--- config.mk ---
export PLATFORM = ihp-sg13g2
export DESIGN_NAME = instr_controller
export DESIGN_NICKNAME = d
export VERILOG_FILES = /design/src/rtl/instr_controller.sv
export SDC_FILE = /design/constraint.sdc
export NUM_CORES = 1
export LEC_CHECK = 0
export CAP_MARGIN = 20
export CORE_AREA = 18 18 81 84
export CTS_BUF_LIST = sg13g2_buf_16
export DETAILED_ROUTE_END_ITERATION = 16
export DIE_AREA = 0 0 99 102
export DONT_BUFFER_PORTS = 1
export SLEW_MARGIN = 20
export SYNTH_ARGS = -nofsm -noshare
export SYNTH_HDL_FRONTEND = slang
export SYNTH_SLANG_ARGS = --single-unit
export TNS_END_PERCENT = 100
--- constraint.sdc ---
create_clock -name Clkb -period 2.6 [get_ports Clkb]
set_input_delay 0.39 -clock Clkb [delete_from_list [all_inputs] [get_ports Clkb]]
set_output_delay 0.39 -clock Clkb [all_outputs]
set_load 0.005 [all_outputs]
--- src/rtl/instr_controller.sv ---
// Multi-cycle control FSM for the 10-bit processor: latches an instruction on an
// Exec rising edge and sequences register-file, ALU and bus-select controls.
module instr_controller #(
  parameter int DW = 10,
  parameter int AW = 2
) (
  input  logic          Clkb,
  input  logic          Rstn,
  input  logic          Exec,
  input  logic [DW-1:0] INSTR,
  output logic [AW-1:0] WRA,
  output logic          ENW,
  output logic [AW-1:0] RDA0,
  output logic          ENR0,
  output logic [AW-1:0] RDA1,
  output logic          ENR1,
  output logic          ENA,
  output logic          ENC,
  output logic [1:0]    FN,
  output logic [1:0]    SEL,
  output logic          Busy,
  output logic          Done,
  output logic          Ill
);

  localparam logic [1:0] T0 = 2'd0;
  localparam logic [1:0] T1 = 2'd1;
  localparam logic [1:0] T2 = 2'd2;
  localparam logic [1:0] T3 = 2'd3;

  logic [1:0]    state;
  logic [1:0]    state_nxt;
  logic [DW-1:0] ir;
  logic          exec_q;
  logic          armed;
  logic          start;
  logic [AW-1:0] rx;
  logic [AW-1:0] ry;
  logic [3:0]    op;
  logic          is_alu;

  assign rx     = ir[9:8];
  assign ry     = ir[7:6];
  assign op     = ir[3:0];
  assign is_alu = (op >= 4'd2) && (op <= 4'd5);

  // Exec high across reset release is not an edge; it must be seen low first.
  assign start = Exec & ~exec_q & armed & (state == T0);

  always_ff @(posedge Clkb or negedge Rstn) begin
    if (!Rstn) begin
      state  <= T0;
      ir     <= '0;
      exec_q <= 1'b0;
      armed  <= 1'b0;
    end else begin
      state  <= state_nxt;
      exec_q <= Exec;
      armed  <= armed | ~Exec;
      if (start) ir <= INSTR;
    end
  end

  always_comb begin
    state_nxt = T0;
    case (state)
      T0:      state_nxt = start ? T1 : T0;
      T1:      state_nxt = is_alu ? T2 : T0;
      T2:      state_nxt = T3;
      T3:      state_nxt = T0;
      default: state_nxt = T0;
    endcase
  end

  always_comb begin
    WRA  = '0;
    ENW  = 1'b0;
    RDA0 = '0;
    ENR0 = 1'b0;
    RDA1 = '0;
    ENR1 = 1'b0;
    ENA  = 1'b0;
    ENC  = 1'b0;
    FN   = 2'b00;
    SEL  = 2'b00;
    Done = 1'b0;
    Ill  = 1'b0;
    case (state)
      T1: begin
        if (op == 4'd0) begin
          SEL  = 2'b01;
          ENW  = 1'b1;
          WRA  = rx;
          Done = 1'b1;
        end else if (op == 4'd1) begin
          ENR0 = 1'b1;
          RDA0 = ry;
          SEL  = 2'b10;
          ENW  = 1'b1;
          WRA  = rx;
          Done = 1'b1;
        end else if (is_alu) begin
          ENR0 = 1'b1;
          RDA0 = rx;
          ENA  = 1'b1;
        end else begin
          Ill  = 1'b1;
          Done = 1'b1;
        end
      end
      T2: begin
        ENR1 = 1'b1;
        RDA1 = ry;
        FN   = 2'(op - 4'd2);
        ENC  = 1'b1;
      end
      T3: begin
        SEL  = 2'b11;
        ENW  = 1'b1;
        WRA  = rx;
        Done = 1'b1;
      end
      default: ;
    endcase
  end

  assign Busy = (state != T0);

endmodule
# Word level (Yosys, flattened, before mapping)
# Index checks and enable logic that the tools add are counted.
[word_totals] ff_bits=14 inputBits=13 output_inout_bits=18 word_cells=54
[op_classes] addsub=1 order_cmp=2 n_eq_ne=4 muxes=33 bitwise_logic=6 reduce_logical=4
[ops] op="2-bit two-way mux" n=11
[ops] op="1-bit two-way mux" n=17
[ops] op="2-bit one-hot mux with 2 select lines" n=2
[ops] op="2-bit one-hot mux with 4 select lines" n=1
[ops] op="2-bit == test (second input constant)" n=2
[ops] op="4-bit by 1-bit == test with 1-bit output (second input constant)" n=1
[ops] op="4-bit by 2-bit greater-or-equal comparator with 1-bit output (second input constant)" n=1
[ops] op="4-bit by 3-bit <= comparator with 1-bit output (second input constant)" n=1
[ops] op="4-bit logical NOT" n=1
[ops] op="1-bit one-hot mux with 2 select lines" n=2
[ops] op="1-bit bitwise AND" n=3
[ops] op="2-bit by 1-bit == test with 1-bit output (second input constant)" n=1
[ops] op="2-bit logical NOT" n=1
[ops] op="1-bit inverter" n=2
[ops] op="2-bit nonzero test" n=1
[ops] op="2-bit subtractor (second input constant)" n=1
[ops] op="1-bit logical AND" n=1
[ops] op="1-bit OR" n=1

# Longest topological paths before layout
# Gate-level depths: netlist of run 1.
[logic_depth] depth_word=6 mapped_depth=4 ltp_nobuf=4

# Worst setup path before layout of run 1
# Ideal clock, no wire load.
[synth_path] path_kind="register -> output" start="reg state[0]" end="out RDA0[0]" t_arrival_ns=0.688 required_ns=2.210 slack_ns=1.522 path_stages_with_launch=4 path_buffers=0 cell_sequence="dfrbpq_1 > nor2b_1 > nand3b_1 > o21ai_1"
[synth_between] elab_chain_len=2
[synth_lines] element="start, declared" line="31" rtl="logic [1:0] state;"
[synth_lines] element="start signal, assigned" line="57" rtl="state <= state_nxt;"
[synth_lines] element="2-bit by 1-bit == test with 1-bit output" line="88" rtl="case (state)"
[synth_lines] element="2-bit two-way mux" line="88"
[synth_lines] element="end, declared" line="13" rtl="output logic [AW-1:0] RDA0,"
# Every way passes these cells.

# Final worst setup path of run 1
[layout_path] start="reg state[0]" end="out RDA0[1]"
# Same word-level chain as after synthesis.

==> reports/summary.txt, run 1 <==
Status -> complete, no violations
Worst reg2reg path startpoint -> state[0]$_DFF_PN0_
Vias -> 425
Hold WC Path Type -> flop to flop
Router iterations before antenna repair -> 3
Flops & latches, synth -> 12
Critical path capture point type -> output pin
Final setup vio count -> 0
Worst-skew pair later-pin latency -> 0.12 ns
Worst EP arrival -> 1.01 ns
Detailed-route DRC error count -> 0
GP Congestion -> 0.456
Maximum capacitance violations -> 0
GRT Overall Usage -> 3.14%
Initial Util -> 26.9%
Antenna Violating Nets Remaining -> 0
Max Buffers Root-to-Sink -> 2
Area grow syn2layout -> 12.6%
R2r endpoint -> ir[7]$_DFFE_PN0P_
Hold WS -> 0.278 ns
Worst-path clk slew -> 0.02 ns
Max frequency -> 0.713 GHz
Initial antenna violation count -> 0
First-pass GRT wire length -> 3200 microns
HP Start -> armed$_DFF_PN0_
Final Cycle Share -> 54.0%
Cell variety after synth -> 21
Post-CTS sizing -> 0
Most frequent cells in the layout -> 12 x dfrbpq_1, 8 x mux2_1, 6 x inv_1
Worst Hold End -> armed$_DFF_PN0_
VDD IR max -> 5.37 mV
Kind of critical path -> flop to output pin
Tap cell instance count -> 0
Vert. Die Dim -> 102 microns
Fin crit period -> 1.40 ns
# IOs -> 31
H-tree depth -> 1
Clk sinks -> 12
CTS tree -> built
Power Density -> 637 mW/mm^2
Detailed Route Iter0 Violations -> 24
Setup TNS -> 0 ns
Seq/Total Area, Yosys -> 54.5%
Tightest Pin Transition -> 0.339 ns
Chip width -> 99 microns
Leak pwr -> 0.181 uW
CP Max Fanout -> 6
Syn. warnings -> 1
Final Hold Viols -> 0
CP Launch Type -> flop
Placed wire-length estimate -> 1800 microns
RSZ-0062 raised after global routing -> false
Routed WL -> 2230 microns
Vias in the first global route -> 429
IO Port Bufs -> 0
Via density -> 6.85
Die Footprint -> 0.0101 sq mm
Num CTS Buffers -> 3
Layout Skew -> 0.000533 ns
Max-fanout violation count -> 0
Total power -> 775 uW
Largest net degree at the start of global routing -> 13
Syn_nets -> 72
Grt ovf -> 0
Root Driver -> buf_16
Hold buffers post-CTS -> 0
Most common cell after layout, fill and taps aside -> dfrbpq_1
Max Slew Vio Count -> 0
Layout Utilization -> 30.3%
R2r worst-path depth -> 4
Slew margin rel. -> 86.5%
# diodes -> 0
Share of cells above drive strength 1 -> 9.68%
Worst hold stages -> 1
Post-synthesis cell area -> 0.00108 sq mm
Worst EP required -> 2.21 ns
# rows -> 17
Core Area -> 0.00401 sq mm
Mapped Cells -> 59
Setup repair bufs after CTS -> 0
Avg WL per Cell -> 35.9 microns
Final #Nets -> 77
R2R Setup Slk -> 1.53 ns
Avg Cell Area, Syn -> 18.3 sq um
[worst max-delay path by stage]
stage / cells after the start / endpoint / start / slack, ns
after floorplan: 3 / RDA0[0] / state[0]$_DFF_PN0_ / 1.52
after global placement: 3 / RDA0[1] / state[0]$_DFF_PN0_ / 1.36
after detailed placement: 3 / RDA0[1] / state[0]$_DFF_PN0_ / 1.33
after CTS: 3 / RDA0[1] / state[0]$_DFF_PN0_ / 1.20
after global routing: 3 / RDA0[1] / state[0]$_DFF_PN0_ / 1.07
final: 3 / RDA0[1] / state[0]$_DFF_PN0_ / 1.20
[cells by family (layout without fill, tap and decap cells)]
group | count (synthesis) | after routing | share of synthesized area [%]
buf+inv | 7 | 10 | 3.70
xor+xnor | 1 | 1 | 1.34
compound gates | 5 | 5 | 4.54
flops | 12 | 12 | 54.5
mux | 8 | 8 | 13.4
simple gates | 26 | 26 | 22.5
[final cells by class]
cell class,count,area [sq um]
flip-flops and latches,12,588
repair buffers,1,7.26
clock buffers,3,136
multi-input cells,40,452
fillers,266,2790
inverters,6,32.7
[cell usage after synthesis]
cell,instances,area [sq um]
and2_1,3,27.2
inv_1,6,32.7
nand3b_1,1,12.7
or2_1,1,9.07
a21o_1,1,12.7
mux2_1,8,145
nor3_2,1,16.3
a21oi_1,2,18.1
nand2_1,4,29.0
or3_1,1,12.7
xor2_1,1,14.5
nor2_1,4,29.0
nand2b_1,2,18.1
nor2b_1,3,27.2
dfrbpq_1,12,588
nand3_1,1,9.07
nand4_1,2,21.8
or2_2,2,21.8
o21ai_1,2,18.1
nor3_1,1,9.07
buf_1,1,7.26
[worst max-delay path, stage by stage (launching register included)]
cell      delay, ns
dfrbpq_1       0.22
nor2b_1        0.22
nand3b_1       0.26
o21ai_1        0.20
[report_power, final]
group	internal (uW)	switching, uW
combinational	81.8	82.3
clock	168	50.2
sequential	349	44.0
total	598	176
[flip-flops by register name, indices dropped and copies added (netlist names)]
name and cells:
armed 1, exec_q 1, ir 8, state 2
[metrics by stage]
stage / std cells / area, sq um / worst slack, ns
floorplan: 59 / 1080 / 1.52
CTS: 62 / 1220 / 1.20
global route: 62 / 1220 / 1.07
global placement: 59 / 1080 / 1.36
detailed placement: 59 / 1080 / 1.33
finish: 62 / 1220 / 1.20
[per-layer routing]
layer / routed length, microns / share of wire [%] / up-vias / track usage [%]
Metal5: 0 / 0 / - / 0
Metal4: 27 / 1.2 / 0 / 0
Metal3: 850 / 38 / 4 / 3.94
Metal2: 1350 / 61 / 208 / 9.17
Metal1: - / - / 213 / -
Power figures use the tool's default switching activity.
==> run 2, diff against run 1 <==
clock period = 1.4 ns   (was 2.6 ns; I/O delays follow)
==> run 2 against run 1 <==
Net effect:
- cell area unchanged
- clock skew hardly changed
- clock power is 88% higher
- cell count unchanged
- die area stayed put
- global-route usage down 0.19 points
- worst hold slack lost 0.16 ns
- sequential power is 85% higher
- first-iteration DRC count shrank 50%
- critical path type unchanged
- critical endpoint unchanged
==> reports/summary.txt, run 2 (synthesis gave the netlist of run 1 again) <==
Hold buffers post-CTS -> 0 (unchanged)
Clk sinks -> 12 (unchanged)
Max-fanout violation count -> 0 (unchanged)
Maximum capacitance violations -> 0 (unchanged)
Avg WL per Cell -> 33.3 microns (-7.2%)
Kind of critical path -> flop to output pin
Placed wire-length estimate -> 1740 microns (-3.3%)
CP delay by family, top -> simple AND/OR/NAND/NOR gates
CP Launch Type -> flop
Hold WC Path Type -> primary input to flop
# diodes -> 0 (unchanged)
Metal2 Resource Use GR -> 7.99% (-1.2 points)
Vert. Die Dim -> 102 microns (unchanged)
First-pass GRT wire length -> 3070 microns (-3.8%)
Metal3 Usage GRT -> 4.20% (+0.26 points)
RSZ-0062 raised after global routing -> false
Router iterations before antenna repair -> 4 (+1)
HP Start -> Exec
Worst-path clk slew -> 0.02 ns (about the same)
# IOs -> 31 (unchanged)
Final setup vio count -> 0 (unchanged)
Most common cell after layout, fill and taps aside -> dfrbpq_1
Final Cycle Share -> 85.4%
Share of cells above drive strength 1 -> 9.68% (unchanged)
Leak pwr -> 0.182 uW (+0.22%)
Biggest regs -> ir (8), state (2)
Vias -> 405 (-4.7%)
Top reg by flops -> ir
Setup repair bufs after CTS -> 0 (unchanged)
GP Congestion -> 0.455 (-0.13%)
Largest net degree at the start of global routing -> 13 (unchanged)
Tap cell instance count -> 0 (unchanged)
Detailed-route DRC error count -> 0 (unchanged)
Die Footprint -> 0.0101 sq mm (unchanged)
IO Port Bufs -> 0 (unchanged)
Initial Util -> 26.9% (unchanged)
Most frequent cells in the layout -> 12 x dfrbpq_1, 8 x mux2_1, 6 x inv_1
Antenna Violating Nets Remaining -> 0 (unchanged)
Post-CTS sizing -> 0 (unchanged)
Tightest Pin Transition -> 0.322 ns (-0.0165 ns)
Final #Nets -> 77 (unchanged)
Worst EP required -> 1.19 ns (-1.02 ns)
Crit path from -> state[0]$_DFF_PN0_
Status -> complete, no violations
Crit-path cells -> nor2b_1, nand3b_1, o21ai_1
Power Density -> 1180 mW/mm^2 (+85%)
H-tree depth -> 1 (unchanged)
Via density -> 6.53 (-4.7%)
Grt ovf -> 0 (unchanged)
Layout Skew -> 0.000450 ns (-0.0000827 ns)
Worst EP arrival -> 0.99 ns (-0.02 ns)
Crit path buf inv count -> 0 (unchanged)
Critical path capture point type -> output pin
Seq. cell area -> 588 sq um (unchanged)
Placed insts -> 59 (unchanged)
DP Area -> 0.00108 sq mm (unchanged)
Layout Utilization -> 30.3% (unchanged)
CP Max Fanout -> 6 (unchanged)
CTS tree -> built
Global route hottest layer -> Metal2
Worst reg2reg path startpoint -> state[0]$_DFF_PN0_
Critical path's largest stage delay -> 0.25 ns (about the same)
Final design area excluding fillers -> 0.00122 sq mm (unchanged)
# rows -> 17 (unchanged)
Fillers -> 266 (unchanged)
Worst-skew pair later-pin latency -> 0.12 ns (about the same)
GR Util Metal4 -> 0% (unchanged)
Slew margin rel. -> 87.2% (+0.66 points)
Vias in the first global route -> 424 (-1.2%)
Core Area -> 0.00401 sq mm (unchanged)
Max frequency -> 0.836 GHz
GRT Overall Usage -> 2.95% (-0.19 points)
Final Hold Viols -> 0 (unchanged)
Cell Count, Final, Fillers Out -> 62 (unchanged)
Slowest cell on the critical path -> nand3b_1
Max Slew Vio Count -> 0 (unchanged)
Detailed Route Iter0 Violations -> 12 (-50%)
Num CTS Buffers -> 3 (unchanged)
Area grow syn2layout -> 12.6% (unchanged)
Fin crit period -> 1.20 ns
Setup TNS -> 0 ns (unchanged)
Initial antenna violation count -> 0 (unchanged)
Chip width -> 99 microns (unchanged)
Routed WL -> 2070 microns (-7.2%)
Root Driver -> buf_16
Max Buffers Root-to-Sink -> 2 (unchanged)
VDD IR max -> 4.20 mV (-22%)
Max FFs per register -> 8 (unchanged)
Multi-input logic area -> 452 sq um (unchanged)
-- run 2: metrics by stage --
stage / power, uW / hold WS (ns) / setup slack, ns
6_report: 1430 / 0.119 / 0.204
5_1_grt: 1510 / 0.110 / 0.0698
4_1_cts: 1450 / 0.114 / 0.201
3_5_place_dp: 1030 / 0.243 / 0.331
3_3_place_gp: 1030 / 0.243 / 0.337
2_1_floorplan: 954 / 0.242 / 0.460
-- run 2: area by class of cell --
class	count	area share [%]
multi-input combinational	40	37.2
timing repair buffer	1	0.597
inverter	6	2.69
clock buffer	3	11.2
sequential	12	48.4
-- run 2: power by group --
group          internal [uW]  switching (uW)  total, uW
clock network            312            98.4        410
registers                648            81.7        729
logic                    152             144        295
total                   1110             324       1430
-- run 2: worst paths after layout --
check                                     to  slack [ns]  depth (start not counted)
min in group asynchronous  ir[6]$_DFFE_PN0P_        0.19                          0
hold / removal              exec_q$_DFF_PN0_        0.12                          0
setup / recovery                     RDA0[1]        0.20                          3
setup reg to reg           ir[8]$_DFFE_PN0P_        0.35                          4
max in group asynchronous  ir[2]$_DFFE_PN0P_        1.19                          0
hold reg to reg              armed$_DFF_PN0_        0.28                          1
-- run 2: routing by layer --
metal   routed length (microns)  part of all wire, %
Metal2                     1230                   59
Metal3                      818                   40
Metal4                       21                  1.0
Metal5                        0                    0
-- run 2: worst reg2reg max path: stages (launching register included) --
cell,delay [ns]
dfrbpq_1,0.20
or2_2,0.17
nor3_2,0.16
buf_1,0.21
mux2_1,0.20
